### config.mk
export PLATFORM = ihp-sg13g2
export DESIGN_NAME = press_event_counter_flat
export DESIGN_NICKNAME = d
export VERILOG_FILES = /design/src/rtl/press_event_counter_if.sv /design/src/rtl/press_event_counter.sv /design/src/flat_wrapper.sv
export SDC_FILE = /design/constraint.sdc
export NUM_CORES = 1
export LEC_CHECK = 0
export BUFFER_PORTS_ARGS = -buffer_cell sg13g2_buf_2
export CORE_MARGIN = 20
export CORE_UTILIZATION = 59
export CTS_CLUSTER_SIZE = 7
export DETAILED_ROUTE_END_ITERATION = 10
export HOLD_SLACK_MARGIN = 0.05
export PLACE_DENSITY = 0.82
export SLEW_MARGIN = 40
export SYNTH_ARGS = -nofsm -noshare
export SYNTH_HDL_FRONTEND = slang
export SYNTH_SLANG_ARGS = --single-unit
export TNS_END_PERCENT = 50
### constraint.sdc
create_clock -name clk -period 1.55 [get_ports clk]
set_clock_uncertainty 0.05 [all_clocks]
set_input_delay 0.31 -clock clk [delete_from_list [all_inputs] [get_ports clk]]
set_output_delay 0.31 -clock clk [all_outputs]
set_load 0.05 [all_outputs]
### src/rtl/press_event_counter_if.sv
// Signal bundle between the debouncer side and the press event counter.
// The counter is the slave: it consumes db and produces ticks, count and busy.
interface press_event_counter_if;
  logic        db;
  logic        press_tick;
  logic        release_tick;
  logic        long_tick;
  logic        ovf_tick;
  logic [15:0] count;
  logic        busy;

  modport slave (
    input  db,
    output press_tick, release_tick, long_tick, ovf_tick, count, busy
  );

  modport master (
    output db,
    input  press_tick, release_tick, long_tick, ovf_tick, count, busy
  );
endinterface

### src/rtl/press_event_counter.sv
// Press event counter: classifies debounced presses as short or long,
// emits one-cycle event ticks and keeps a 4-digit BCD count of short presses.
//
//   state       | meaning
//   ------------+------------------------------------------------------
//   S_IDLE      | button released, waiting for a rising edge on db
//   S_PRESSED   | press accepted, timing the hold against LONG_TICKS
//   S_LONG_HELD | press became long (count cleared), waiting for release
module press_event_counter #(
  parameter int N          = 19,
  parameter int LONG_TICKS = 8
) (
  input  logic                 clk,
  input  logic                 reset,
  press_event_counter_if.slave bus
);

  typedef enum logic [1:0] {
    S_IDLE      = 2'd0,
    S_PRESSED   = 2'd1,
    S_LONG_HELD = 2'd2
  } state_t;

  localparam logic [7:0] LONG_LAST = 8'(LONG_TICKS - 1);

  state_t        r_state;
  logic          r_db_d;
  logic [N-1:0]  r_presc;
  logic [7:0]    r_hold_cnt;
  logic [15:0]   r_count;
  logic          r_press_tick;
  logic          r_release_tick;
  logic          r_long_tick;
  logic          r_ovf_tick;

  state_t        w_state_nxt;
  logic [N-1:0]  w_presc_nxt;
  logic [7:0]    w_hold_nxt;
  logic [15:0]   w_count_nxt;
  logic          w_press_nxt;
  logic          w_release_nxt;
  logic          w_long_nxt;
  logic          w_ovf_nxt;

  logic          w_rise;
  logic          w_fall;
  logic          w_m_tick;
  logic [15:0]   w_count_inc;
  logic          w_count_wrap;

  assign w_rise       = bus.db & ~r_db_d;
  assign w_fall       = ~bus.db & r_db_d;
  assign w_m_tick     = &r_presc;
  assign w_count_wrap = (r_count == 16'h9999);

  // BCD increment of the count: ripple a carry through digits that sit at 9.
  always_comb begin : bcd_inc
    logic carry;
    carry       = 1'b1;
    w_count_inc = r_count;
    for (int d = 0; d < 4; d++) begin
      if (carry) begin
        if (r_count[d*4 +: 4] == 4'd9) begin
          w_count_inc[d*4 +: 4] = 4'd0;
        end else begin
          w_count_inc[d*4 +: 4] = r_count[d*4 +: 4] + 4'd1;
          carry = 1'b0;
        end
      end
    end
  end

  // Next-state and next-output decode; fall is checked before the long
  // timeout so a release coinciding with the final m_tick counts as short.
  always_comb begin
    w_state_nxt   = r_state;
    w_presc_nxt   = r_presc + 1'b1;
    w_hold_nxt    = r_hold_cnt;
    w_count_nxt   = r_count;
    w_press_nxt   = 1'b0;
    w_release_nxt = 1'b0;
    w_long_nxt    = 1'b0;
    w_ovf_nxt     = 1'b0;
    unique case (r_state)
      S_IDLE: begin
        if (w_rise) begin
          w_state_nxt = S_PRESSED;
          w_press_nxt = 1'b1;
          w_presc_nxt = '0;
          w_hold_nxt  = 8'd0;
        end
      end
      S_PRESSED: begin
        if (w_m_tick) begin
          w_hold_nxt = r_hold_cnt + 8'd1;
        end
        if (w_fall) begin
          w_state_nxt   = S_IDLE;
          w_release_nxt = 1'b1;
          w_count_nxt   = w_count_inc;
          w_ovf_nxt     = w_count_wrap;
        end else if (w_m_tick && (r_hold_cnt == LONG_LAST)) begin
          w_state_nxt = S_LONG_HELD;
          w_long_nxt  = 1'b1;
          w_count_nxt = 16'h0000;
        end
      end
      S_LONG_HELD: begin
        if (w_fall) begin
          w_state_nxt   = S_IDLE;
          w_release_nxt = 1'b1;
        end
      end
      default: begin
        w_state_nxt = S_IDLE;
      end
    endcase
  end

  // State register; reset aborts any press in progress.
  always_ff @(posedge clk) begin
    if (!reset) begin
      r_state <= S_IDLE;
    end else begin
      r_state <= w_state_nxt;
    end
  end

  // Datapath and tick registers; db_d resets high so a held button is ignored.
  always_ff @(posedge clk) begin
    if (!reset) begin
      r_db_d         <= 1'b1;
      r_presc        <= '0;
      r_hold_cnt     <= 8'd0;
      r_count        <= 16'h0000;
      r_press_tick   <= 1'b0;
      r_release_tick <= 1'b0;
      r_long_tick    <= 1'b0;
      r_ovf_tick     <= 1'b0;
    end else begin
      r_db_d         <= bus.db;
      r_presc        <= w_presc_nxt;
      r_hold_cnt     <= w_hold_nxt;
      r_count        <= w_count_nxt;
      r_press_tick   <= w_press_nxt;
      r_release_tick <= w_release_nxt;
      r_long_tick    <= w_long_nxt;
      r_ovf_tick     <= w_ovf_nxt;
    end
  end

  assign bus.press_tick   = r_press_tick;
  assign bus.release_tick = r_release_tick;
  assign bus.long_tick    = r_long_tick;
  assign bus.ovf_tick     = r_ovf_tick;
  assign bus.count        = r_count;
  assign bus.busy         = (r_state != S_IDLE);

endmodule

### src/flat_wrapper.sv
// flat-port wrapper written by rule: the top's interface ports become plain ports
module press_event_counter_flat 
#(
  parameter int N          = 19,
  parameter int LONG_TICKS = 8
)
  (clk, reset, bus_db, bus_press_tick, bus_release_tick, bus_long_tick, bus_ovf_tick, bus_count, bus_busy);
  press_event_counter_if bus_i ();
  input  logic clk;
  input  logic reset;
  input wire logic [$bits(bus_i.db)-1:0] bus_db;
  output wire logic [$bits(bus_i.press_tick)-1:0] bus_press_tick;
  output wire logic [$bits(bus_i.release_tick)-1:0] bus_release_tick;
  output wire logic [$bits(bus_i.long_tick)-1:0] bus_long_tick;
  output wire logic [$bits(bus_i.ovf_tick)-1:0] bus_ovf_tick;
  output wire logic [$bits(bus_i.count)-1:0] bus_count;
  output wire logic [$bits(bus_i.busy)-1:0] bus_busy;
  assign bus_i.db = bus_db;
  assign bus_press_tick = bus_i.press_tick;
  assign bus_release_tick = bus_i.release_tick;
  assign bus_long_tick = bus_i.long_tick;
  assign bus_ovf_tick = bus_i.ovf_tick;
  assign bus_count = bus_i.count;
  assign bus_busy = bus_i.busy;
  press_event_counter #(.N(N), .LONG_TICKS(LONG_TICKS)) u_core (.clk(clk), .reset(reset), .bus(bus_i));
endmodule
Word-level counts from Yosys, hierarchy flattened
Index checks and enable logic that the tools add are counted.
{"block": "classes", "n_addsub": 6, "reduce_logical": 17, "muxes": 27, "n_eq_ne": 15, "n_bitwise": 6}
{"op": "19-bit two-way mux", "n": 2}
{"op": "16-bit two-way mux", "n": 2}
{"op": "4-bit two-way mux", "n": 7}
{"op": "19-bit by 1-bit adder with 19-bit output (second input constant)", "n": 1}
{"op": "19-bit AND reduction", "n": 1}
{"op": "3-bit AND reduction", "n": 6}
{"op": "4-bit by 1-bit adder with 4-bit output (second input constant)", "n": 4}
{"op": "16-bit == test (second input constant)", "n": 1}
{"op": "4-bit == test (second input constant)", "n": 4}
{"op": "8-bit two-way mux", "n": 2}
{"op": "8-bit one-hot mux with 2 select lines", "n": 1}
{"op": "8-bit by 1-bit adder with 8-bit output (second input constant)", "n": 1}
{"op": "8-bit by 3-bit == test with 1-bit output (second input constant)", "n": 1}
{"op": "1-bit two-way mux", "n": 8}
{"op": "2-bit two-way mux", "n": 4}
{"op": "2-bit by 1-bit inequality test with 1-bit output (second input constant)", "n": 3}
{"op": "2-bit inequality test (second input constant)", "n": 3}
{"op": "2-bit one-hot mux with 3 select lines", "n": 1}
{"op": "2-bit AND reduction", "n": 3}
{"op": "2-bit nonzero test", "n": 3}
{"op": "1-bit NOT", "n": 4}
{"op": "3-bit by 1-bit inequality test with 1-bit output (second input constant)", "n": 1}
{"op": "3-bit OR reduction", "n": 1}
{"op": "1-bit AND", "n": 2}
{"op": "5 further kinds", "n": 5}
{"block": "word_totals", "inputBits": 3, "elab_cells": 83, "regBits": 50, "out_inout_bits": 21}

Depth between registers and ports, before layout
Gate-level depths: netlist of run 1.
{"block": "depth", "depth_word": 6, "ltp_mapped": 7, "depth_no_buf": 5}

Worst setup path before layout of run 1
No wires, ideal clock.
{"block": "synth_path", "kind": "reg2reg", "startpoint": "register u_core.r_count[0] (netlist: u_core.bus.count[0])", "endpoint": "register u_core.r_count[9] (netlist: u_core.bus.count[9])", "synth_period_minus_slack_ps": 1502, "path_stages_with_launch": 7, "arrival_ps": 1326, "path_buffers": 1, "setup_slack_ps": 48, "setup_ps": 126, "required_ps": 1374, "cell_sequence": "dfrbpq_1 -> nand3b_1 -> buf_4 -> nor4_2 -> nand4_1 -> mux2_1 -> nor2b_1"}
{"block": "synth_via", "elab_chain_cells": 5}
{"item": "start: declaration", "line_no": "press_event_counter.sv:30", "rtl": "logic [15:0] r_count;"}
{"item": "start signal: assignment", "line_no": "press_event_counter.sv:144", "rtl": "r_count <= w_count_nxt;"}
{"item": "4-bit == test", "line_no": "press_event_counter.sv:63", "rtl": "if (r_count[d*4 +: 4] == 4'd9) begin"}
{"item": "1-bit two-way mux", "line_no": "press_event_counter.sv:63"}
{"item": "1-bit two-way mux", "line_no": "press_event_counter.sv:62", "rtl": "if (carry) begin"}
{"item": "2-bit inequality test (no source line)"}
{"item": "3-bit AND reduction (no source line)"}
No other way between the ends.
A chain may end at the register's enable or synchronous reset.

Worst setup path in the final report of run 1
{"block": "layout_path", "startpoint": "register u_core.r_presc[1]", "endpoint": "register u_core.r_presc[12]"}
{"block": "layout_via", "elab_chain_cells": 3}
{"item": "start: declaration", "line_no": "press_event_counter.sv:28", "rtl": "logic [N-1:0] r_presc;"}
{"item": "start signal: assignment", "line_no": "press_event_counter.sv:142", "rtl": "r_presc <= w_presc_nxt;"}
{"item": "19-bit by 1-bit adder with 19-bit output *", "line_no": "press_event_counter.sv:77", "rtl": "w_presc_nxt = r_presc + 1'b1;"}
{"item": "19-bit two-way mux", "line_no": "press_event_counter.sv:86", "rtl": "if (w_rise) begin"}
{"item": "19-bit two-way mux *", "line_no": "press_event_counter.sv:84", "rtl": "unique case (r_state)"}
Mark *: on every way between the ends. The rest lies on a longest branch, timed or not.

==> impl_metrics.yaml, run 1 <==
grt:
  grt_overflow_total: 0
  grt_pass1_vias: 2190
  globalRouteTotalUtil: 0.0637
  antenna_found_initial: 0
  pin_count_of_the_biggest_net_entering_global_routing: 9
  grt_pass1_wl_um: 12700
place:
  place.gp.congestion: 0.508
  dp_cells: 374
  pre_cts_ws_ns: 0.0508
  place_hpwl_um: 5990
  buffer_ports.inserted: 23
critical_path:
  endpoint_kind_of_the_worst_setup_timing_path: "flop"
  critical_path_required_ns: 1.60
  crit_arrival_ns: 1.47
  crit_path_start_kind: "flop"
  criticalPathCategory: "flop to flop"
  critical_path_peak_fanout: 5
floorplan:
  boundaryPins: 24
  tap_cells: 0
  dieArea_mm2: 0.0170
  initial_core_util: 0.616
  placeableCoreArea_mm2: 0.00780
  die_height_um: 130
  dieWidth_um: 130
  floorplan.rows: 23
yosys:
  syn-cell-area_mm2: 0.00481
  syn_inst: 288
  synthDominantCellAreaShare: 0.509
  syn-mean-instance-area_um2: 16.7
  synthDominantAreaCellType: "dfrbpq_1"
  seq_area_frac_synth: 0.509
  synth.ff_latch_count: 50
  netlist-cell-type-count: 33
  post_synth_main_area_contributors: "dfrbpq_1, nand4_1, xor2_1"
  yosys_warnings: 1
cts:
  cts_inserted_buffers: 9
  post_cts.repair.setup_buffers: 0
  post_cts_hold_buffer_count: 0
  post_cts_resized: 0
  count_of_clock_tree_sinks: 50
  clk_transition_reported_paths_ns: 0.05
  worstSkewPairLatency_ns: 0.22
  cts_tree: "built"
  clk_root_buffer_cell: "buf_4"
  number_of_h_tree_levels: 3
  max-clock-path-buffers: 2
timing:
  final-hold-violation-count: 0
  worstMarginPinSlew_ns: 0.241
  drv_fanout: 0
  timing.final.ws_setup_ns: 0.134
  min_period_ns: 1.42
  setup_repair_after_global_routing_missed_its_margin: "no"
  fmaxAchievable_mhz: 706
  finalSetupViolCount: 0
  tns_ns: 0
  part_of_the_cycle_the_worst_path_needs: 0.914
  max_slew_violations: 0
  timing.max_slew.rel_slack: 0.904
  hold_ws_ns: 0.212
routing:
  metal4_wirelength_um: 194
  drt-initial-drc-count: 125
  drtPass1Iterations: 4
  routed_wl_um: 7740
  wl_metal2_um: 4360
  dr_total_vias: 2176
  detail_route.wl_per_cell_um: 19.9
  route.detailed.drc: 0
  antenna_left: 0
  metal3WireLength_um: 3180
  post_drt_via_cell_ratio: 5.59
status:
  status: "finished clean"
job:
  cap_violations: 0
cells_and_area:
  most-common-layout-cells: "dfrbpq_1, tiehi, nor2_1"
  finalNonFillerCells: 389
  layout-drive-gt1-share: 0.103
  design.final.nets: 388
  area_growth_syn_to_fin_pct: 17.2
  insertedDiodeCount: 0
power:
  power_leakage_uw: 0.157
  vdd_ir_max_uv: 3280
  power_per_cell_area_mw_per_mm2: 418
worst_hold_path:
  timing.hold.worst.class: "input pin to flop"
==> power breakdown <==
part | internal [uW] | switching [uW]
clock network | 226 | 274
registers | 1750 | 14.4
logic | 26.0 | 60.0
==> layer usage <==
layer   part of all wire  GRT usage  vias up
Metal1                 -          -     1206
Metal2              0.56      0.177      931
Metal4             0.025          0        0
Metal5                 0          0        -
Metal3              0.41     0.0896       39
==> state kept, by name, summed over array words and instances (netlist names) <==
signal	count
u_core.r_presc	19
u_core.bus.count	16
u_core.r_hold_cnt	8
u_core.r_state	2
u_core.bus.long_tick	1
u_core.bus.ovf_tick	1
u_core.bus.press_tick	1
u_core.bus.release_tick	1
u_core.r_db_d	1
==> through the flow <==
step,area (um^2),total power (uW),util
2_1_floorplan,5170,1850,-
6_report,5640,2360,0.723
3_3_place_gp,5470,1880,0.701
5_1_grt,5640,2420,0.723
3_5_place_dp,5470,1880,0.701
4_1_cts,5630,2370,0.722
==> cells by family after synthesis <==
| logic type | synth area share |
|---|---|
| and+or+nand+nor | 0.296 |
| DFF | 0.509 |
| AOI/OAI and AO/OA | 0.0686 |
| xor gates and xnor gates | 0.0754 |
| buffers and inverters | 0.0298 |
| muxes | 0.0189 |
| other | 0.00151 |
==> synthesized netlist by cell type, drive strengths merged <==
cell type and number:
xor2 18, inv 11, a21o 1, mux2 5, a221oi 3, nand3b 2, nand2b 10, nor2b 7
xnor2 7, and2 6, buf 10, and3 2, or2 4, or4 2, nor2 35, or3 2
nand2 22, dfrbpq 50, nand3 16, nor4 6, tiehi 1, nand4 26, nor3 10, o21ai 8
a21oi 18, a22oi 3, and4 3
==> area by class of cell <==
class                      count  area (um^2)
timing repair buffer          47          386
clock inverter                 6         32.7
inverter                      11         59.9
multi-input combinational    216         2220
sequential                    50         2450
fill                         371         2160
clock buffer                   9          131
tie                           50          363
==> worst max-delay path: stages (launching register included) <==
cell      delay (ns)
dfrbpq_1        0.23
nand4_1         0.17
nor3_2          0.20
buf_1           0.17
buf_1           0.15
nand4_1         0.15
xor2_1          0.12
nor2_1          0.06
==> path summary, 6_finish.rpt <==
kind / from / end / slack [ns] / cells after the start
worst max-delay path: u_core.r_presc[1] / u_core.r_presc[12] / 0.13 / 7
worst min-delay path: bus_db / u_core.r_db_d / 0.21 / 3
worst max register to register: u_core.r_presc[1] / u_core.r_presc[12] / 0.13 / 7
worst min register to register: u_core.r_presc[0] / u_core.r_presc[0] / 0.28 / 1
(Power assumes the default switching activity.)
==> inputs of run 2 (changes only) <==
--- a/config.mk
+++ b/config.mk
@@ -6,8 +6,10 @@
 export NUM_CORES = 1
 export LEC_CHECK = 0
 export BUFFER_PORTS_ARGS = -buffer_cell sg13g2_buf_2
+export CELL_PAD_IN_SITES_DETAIL_PLACEMENT = 0
+export CELL_PAD_IN_SITES_GLOBAL_PLACEMENT = 2
 export CORE_MARGIN = 20
-export CORE_UTILIZATION = 59
+export CORE_UTILIZATION = 40
 export CTS_CLUSTER_SIZE = 7
 export DETAILED_ROUTE_END_ITERATION = 10
 export HOLD_SLACK_MARGIN = 0.05
==> run 2 against run 1 <==
Maximum frequency rose by 1.1%. Largest power group unchanged. Non-clock buffer count rose by 3. Clock power is 5.6% higher. Hold slack worse by 0.0095 ns. Largest cell class unchanged. Sequential power barely moved. Via count up 0.92%. Sequential share of layout area is 0.19 points lower. Total power is 1.1% higher. Critical path depth unchanged.
==> impl_metrics.yaml, run 2 (synthesis gave the netlist of run 1 again) <==
critical_path:
  timing.critical_path.cells: "nand4_1, nor3_2, buf_1, nand4_1, buf_1, o21ai_1, a221oi_1"
  critical_path_peak_fanout: 5
  crit_path_start_kind: "flop"
  timing.critical_path.slowest_cell_delay_ns: 0.23
  criticalPathCategory: "flop to flop"
  crit_arrival_ns: 1.46
  worst_path_dominant_cell_family: "simple AND/OR/NAND/NOR gates"
  timing.critical_path.buf_inv: 2
  critical-path-slowest-cell: "dfrbpq_1"
  critical_path_required_ns: 1.61
  endpoint_kind_of_the_worst_setup_timing_path: "flop"
routing:
  drtPass1Iterations: 4
  dr_total_vias: 2196
  routed_wl_um: 8230
  drt-initial-drc-count: 118
  detail_route.wl_per_cell_um: 21.0
  antenna_left: 0
  route.detailed.drc: 0
  post_drt_via_cell_ratio: 5.60
power:
  cell_internal_pwr_uw: 2010
  report.power.total_uw: 2380
  seq_power_share: 0.741
  power_frac_clock: 0.222
  vdd_ir_max_uv: 3140
  total_switching_power_uw: 375
  power_per_cell_area_mw_per_mm2: 420
  power_leakage_uw: 0.380
  power_switching_share: 0.158
  p_comb_frac: 0.037
worst_hold_path:
  timing.hold.worst.class: "input pin to flop"
floorplan:
  placeableCoreArea_mm2: 0.0116
  die_height_um: 150
  dieArea_mm2: 0.0224
  initial_core_util: 0.415
  tap_cells: 0
  dieWidth_um: 150
  floorplan.rows: 28
  boundaryPins: 24
cts:
  cts_tree: "built"
  number_of_h_tree_levels: 3
  cts_inserted_buffers: 9
  clk_transition_reported_paths_ns: 0.05
  worstSkewPairLatency_ns: 0.24
  clk_root_buffer_cell: "buf_4"
  count_of_clock_tree_sinks: 50
  post_cts_hold_buffer_count: 0
  max-clock-path-buffers: 2
timing:
  timing.final.ws_setup_ns: 0.149
  finalSetupViolCount: 0
  setup_repair_after_global_routing_missed_its_margin: "no"
  min_period_ns: 1.40
  part_of_the_cycle_the_worst_path_needs: 0.904
  fmaxAchievable_mhz: 714
  final-hold-violation-count: 0
  timing.max_slew.rel_slack: 0.899
  max_slew_violations: 0
  drv_fanout: 0
  worstMarginPinSlew_ns: 0.254
cells_and_area:
  multi_input_comb_area_mm2: 0.00222
  design.final.nets: 391
  largest_register_ffs: 19
  max_flop_register: "u_core.r_presc"
  layout-drive-gt1-share: 0.107
  seqCellArea_mm2: 0.00245
  finalInstanceArea_mm2: 0.00566
  n_fill_cell: 719
  area_growth_syn_to_fin_pct: 17.8
  insertedDiodeCount: 0
  most-common-layout-cells: "dfrbpq_1, tiehi, nor2_1"
  final_core_util: 0.489
status:
  status: "finished clean"
place:
  place.gp.congestion: 0.453
  place_hpwl_um: 6290
  buffer_ports.inserted: 23
  post_dp_cell_area_mm2: 0.00549
  pre_cts_ws_ns: -0.0949
grt:
  grt_pass1_vias: 2281
  grt_pass1_wl_um: 13500
  globalRouteTotalUtil: 0.0527
  pin_count_of_the_biggest_net_entering_global_routing: 9
  antenna_found_initial: 0
  grt_overflow_total: 0
job:
  cap_violations: 0
[run 2: cell count changes in the layout (fill, tap and decap cells not counted), sizes merged]
| cell | delta |
|---|---|
| buf | +3 |
[run 2: tightest hold or removal path: stages]
cell and delay, ns:
buf_2 0.06, inv_1 0.04, nand2_1 0.04
[run 2: worst paths after layout]
| check | startpoint | to | slack (ns) | depth (start not counted) |
|---|---|---|---|---|
| worst max-delay path | u_core.r_presc[1] | u_core.bus.count[6] | 0.15 | 7 |
| worst min-delay path | bus_db | u_core.r_db_d | 0.20 | 3 |
| worst max register to register | u_core.r_presc[1] | u_core.bus.count[6] | 0.15 | 7 |
| worst min register to register | u_core.r_presc[4] | u_core.r_presc[4] | 0.29 | 2 |
[run 2: repair_timing]
item                       4_1_cts  5_1_grt
gates resized for setup          1        0
pin swaps                        0        1
setup endpoints to repair        9        6
gates cloned                     0        0
setup buffers                    0        1
[run 2: power groups by stage]
stage	registers, uW	clock network [uW]	logic (uW)
floorplan	1800	0	51.4
global placement	1790	0	88.2
detailed placement	1790	0	88.4
CTS	1760	549	88.8
global route	1760	592	100
finish	1760	528	88.7
[run 2: stage by stage]
step                      setup TNS (ns)  cells  hold WS [ns]
after floorplan                        0    337         0.244
after global placement            -0.151    376         0.274
after detailed placement          -0.283    376         0.275
after CTS                              0    391         0.195
after global routing                   0    392         0.195
final                                  0    392         0.202
[run 2: metal layers]
metal / vias to the layer above / GRT usage / wire length (um)
Metal1: 1205 / - / -
Metal2: 969 / 0.133 / 4430
Metal3: 22 / 0.0835 / 3730
Metal4: 0 / 0 / 78
Metal5: - / 0 / 0
[run 2: layout make-up]
cell class,instances,area share
Clock buffer,9,0.0231
Clock inverter,6,0.00577
Inverter,11,0.0106
Multi-Input combinational cell,216,0.391
Sequential cell,50,0.432
Tie cell,50,0.0641
Timing Repair Buffer,50,0.0727
==> inputs of run 3 (changes only) <==
--- a/config.mk
+++ b/config.mk
@@ -5,15 +5,16 @@
 export SDC_FILE = /design/constraint.sdc
 export NUM_CORES = 1
 export LEC_CHECK = 0
+export ABC_AREA = 1
 export BUFFER_PORTS_ARGS = -buffer_cell sg13g2_buf_2
 export CELL_PAD_IN_SITES_DETAIL_PLACEMENT = 0
 export CELL_PAD_IN_SITES_GLOBAL_PLACEMENT = 2
 export CORE_MARGIN = 20
-export CORE_UTILIZATION = 40
+export CORE_UTILIZATION = 41
 export CTS_CLUSTER_SIZE = 7
 export DETAILED_ROUTE_END_ITERATION = 10
 export HOLD_SLACK_MARGIN = 0.05
-export PLACE_DENSITY = 0.82
+export PLACE_DENSITY = 0.87
 export SLEW_MARGIN = 40
 export SYNTH_ARGS = -nofsm -noshare
 export SYNTH_HDL_FRONTEND = slang
==> constraint.sdc (replaced) <==
create_clock -name clk -period 1.7 [get_ports clk]
set_clock_uncertainty 0.05 [all_clocks]
set_input_delay 0.34 -clock clk [delete_from_list [all_inputs] [get_ports clk]]
set_output_delay 0.34 -clock clk [all_outputs]
set_load 0.05 [all_outputs]
==> run 3 against run 2 <==
The run now ends with negative setup slack unresolved. Flip-flop and latch count is the same. Sequential power shrank 9%. Combinational power grew 7.6%. Synthesized cell count grew 5.2%. Core utilization grew 6.2 points. Largest cell class unchanged. Largest power group unchanged.
==> impl_metrics.yaml, run 3 <==
cts:
  worstSkewPairLatency_ns: 0.23
  clk_transition_reported_paths_ns: 0.05
  cts_inserted_buffers: 9
  count_of_clock_tree_sinks: 50
  number_of_h_tree_levels: 3
  post_cts_hold_buffer_count: 0
  max-clock-path-buffers: 2
  cts_tree: "built"
  clk_root_buffer_cell: "buf_4"
timing:
  timing.max_slew.rel_slack: 0.886
  max_slew_violations: 0
  fmaxAchievable_mhz: 515
  part_of_the_cycle_the_worst_path_needs: 1.14
  setup_repair_after_global_routing_missed_its_margin: "yes"
  final-hold-violation-count: 0
  timing.final.ws_setup_ns: -0.242
  tns_ns: -4.38
  min_period_ns: 1.94
  finalSetupViolCount: 27
  worstMarginPinSlew_ns: 0.287
  drv_fanout: 0
critical_path:
  worst_setup_path_startpoint: "u_core.r_presc[1]"
  r2r_cells: 24
  critical_path_required_ns: 1.75
  crit_arrival_ns: 1.99
  reg2reg_to: "u_core.r_presc[1]"
  timing.critical_path.mode_cell: "buf_1"
  endpoint_kind_of_the_worst_setup_timing_path: "flop"
  crit_path_start_kind: "flop"
  worst-r2r-setup-slack_ns: -0.24
  critical-path-slowest-cell: "dfrbpq_1"
  reg2reg_from: "u_core.r_presc[1]"
  criticalPathCategory: "flop to flop"
  critical_path_peak_fanout: 2
  worstSetupEndpoint: "u_core.r_presc[1]"
  timing.critical_path.cells: "buf_1, buf_1, buf_1, buf_1, buf_1, buf_1, buf_1, buf_1, buf_1, buf_1, buf_1, buf_1, buf_1, buf_1, buf_1, buf_1, buf_1, buf_1, buf_1, buf_1, buf_1, buf_1, nor2_1, nor3_2"
  timing.critical_path.slowest_cell_delay_ns: 0.21
power:
  power_per_cell_area_mw_per_mm2: 368
  cell_internal_pwr_uw: 1830
  power_frac_clock: 0.219
  vdd_ir_max_uv: 7630
  p_comb_frac: 0.044
  seq_power_share: 0.737
  total_switching_power_uw: 336
  power_leakage_uw: 0.316
  power_switching_share: 0.155
routing:
  dr_total_vias: 2234
  drt-initial-drc-count: 70
  detail_route.wl_per_cell_um: 16.9
  route.detailed.drc: 0
  routed_wl_um: 7730
  post_drt_via_cell_ratio: 4.88
  antenna_left: 0
  drtPass1Iterations: 5
floorplan:
  initial_core_util: 0.422
  placeableCoreArea_mm2: 0.0107
  die_height_um: 145
  dieWidth_um: 145
  dieArea_mm2: 0.0210
  floorplan.rows: 27
  boundaryPins: 24
  tap_cells: 0
cells_and_area:
  largest_register_ffs: 19
  area_growth_syn_to_fin_pct: 30.5
  max_flop_register: "u_core.r_presc"
  insertedDiodeCount: 0
  design.final.nets: 457
  layout_commonest_cell: "buf_1"
  layout-drive-gt1-share: 0.166
  n_fill_cell: 632
  final_core_util: 0.551
  most-common-layout-cells: "buf_1, inv_1, tiehi"
yosys:
  netlist-cell-type-count: 23
  synthDominantCellAreaShare: 0.543
  synth_ff_type: "dfrbpq_1"
  post_synth_main_area_contributors: "dfrbpq_1, nor2_1, nor3_1"
  syn-mean-instance-area_um2: 14.9
  yosys_warnings: 1
  synth.ff_latch_count: 50
  synthDominantAreaCellType: "dfrbpq_1"
  yosys-top-cells-count: "dfrbpq_1, inv_1, nor2_1"
  syn_inst: 303
  syn-cell-area_mm2: 0.00451
  seq_area_frac_synth: 0.543
grt:
  globalRouteTotalUtil: 0.0505
  pin_count_of_the_biggest_net_entering_global_routing: 9
  grt_pass1_wl_um: 12300
  antenna_found_initial: 0
  grt_pass1_vias: 2186
  grt_overflow_total: 0
place:
  place.gp.congestion: 0.495
  place_hpwl_um: 5590
  buffer_ports.inserted: 23
job:
  cap_violations: 0
status:
  status: "complete, but fails checks"
  failed_checks: "negative setup slack"
worst_hold_path:
  timing.hold.worst.class: "input pin to flop"
## run 3: cell count changes after synthesis, moves of 4 or more
cell      change
inv_1        +39
nor3_1       +22
xor2_1       -17
nand4_1      -16
nand2_1      +15
nor2_1       +14
nand2b_1      -7
and2_1        -6
mux2_1        -5
nor2b_1       -4
or2_1         -4
## run 3: timing repair
action | CTS | global route
endpoints found under the hold margin | 0 | 0
cloned | 0 | 0
gates resized for setup | 21 | 10
setup buffers | 12 | 23
endpoints found under the setup margin | 27 | 29
pin swaps | 10 | 8
## run 3: per-layer routing
layer   routed length [um]  vias up  track usage
Metal1                   -     1276            -
Metal2                4270      937        0.126
Metal3                3380       21       0.0809
Metal4                  72        0            0
Metal5                   0        -            0
## run 3: worst min path at each step
stage,from,endpoint,slack [ns],cells after the start
final,reset,u_core.bus.count[0],0.25,3
after global placement,u_core.r_hold_cnt[0],u_core.r_hold_cnt[0],0.24,2
after floorplan,u_core.r_presc[0],u_core.r_presc[0],0.20,1
after global routing,reset,u_core.bus.count[0],0.24,3
after detailed placement,u_core.r_hold_cnt[0],u_core.r_hold_cnt[0],0.25,2
after CTS,reset,u_core.bus.count[0],0.23,3
## run 3: power groups by stage
stage                     registers, uW  logic, uW  clock network [uW]
after detailed placement           1620       69.7                   0
after global routing               1590        108                 535
after CTS                          1590       72.0                 495
after global placement             1620       69.6                   0
final                              1600       95.4                 475
after floorplan                    1620       44.2                   0
## run 3: layout make-up
type	instances	area (um^2)	area share
Clock buffer	9	131	0.0222
Clock inverter	6	32.7	0.00555
Inverter	51	294	0.0499
Multi-Input combinational cell	196	1840	0.312
Sequential cell	50	2450	0.416
Tie cell	50	363	0.0617
Timing Repair Buffer	96	778	0.132
## run 3: critical path: cells and delay by family, from the launching register on
family	cells	cell delay, ns
flops	1	0.21
simple gates	2	0.13
buf+inv	22	1.42
## run 3: kinds of logic (layout without fill, tap and decap cells)
family,count (synthesis),after routing,share of synthesized area
compound gates,30,30,0.0616
xor+xnor,7,7,0.0225
buf+inv,56,162,0.0700
flops,50,50,0.543
other cells,1,50,0.00161
simple gates,159,159,0.301
## run 3: stage by stage
step | power (uW) | cells | setup WS [ns] | area [um^2] | hold slack, ns
floorplan | 1670 | 352 | -0.321 | 4870 | 0.197
global placement | 1690 | 408 | -0.222 | 5340 | 0.244
detailed placement | 1690 | 408 | -0.274 | 5340 | 0.246
CTS | 2160 | 435 | -0.242 | 5670 | 0.232
global route | 2240 | 458 | -0.403 | 5890 | 0.237
finish | 2170 | 458 | -0.242 | 5890 | 0.249
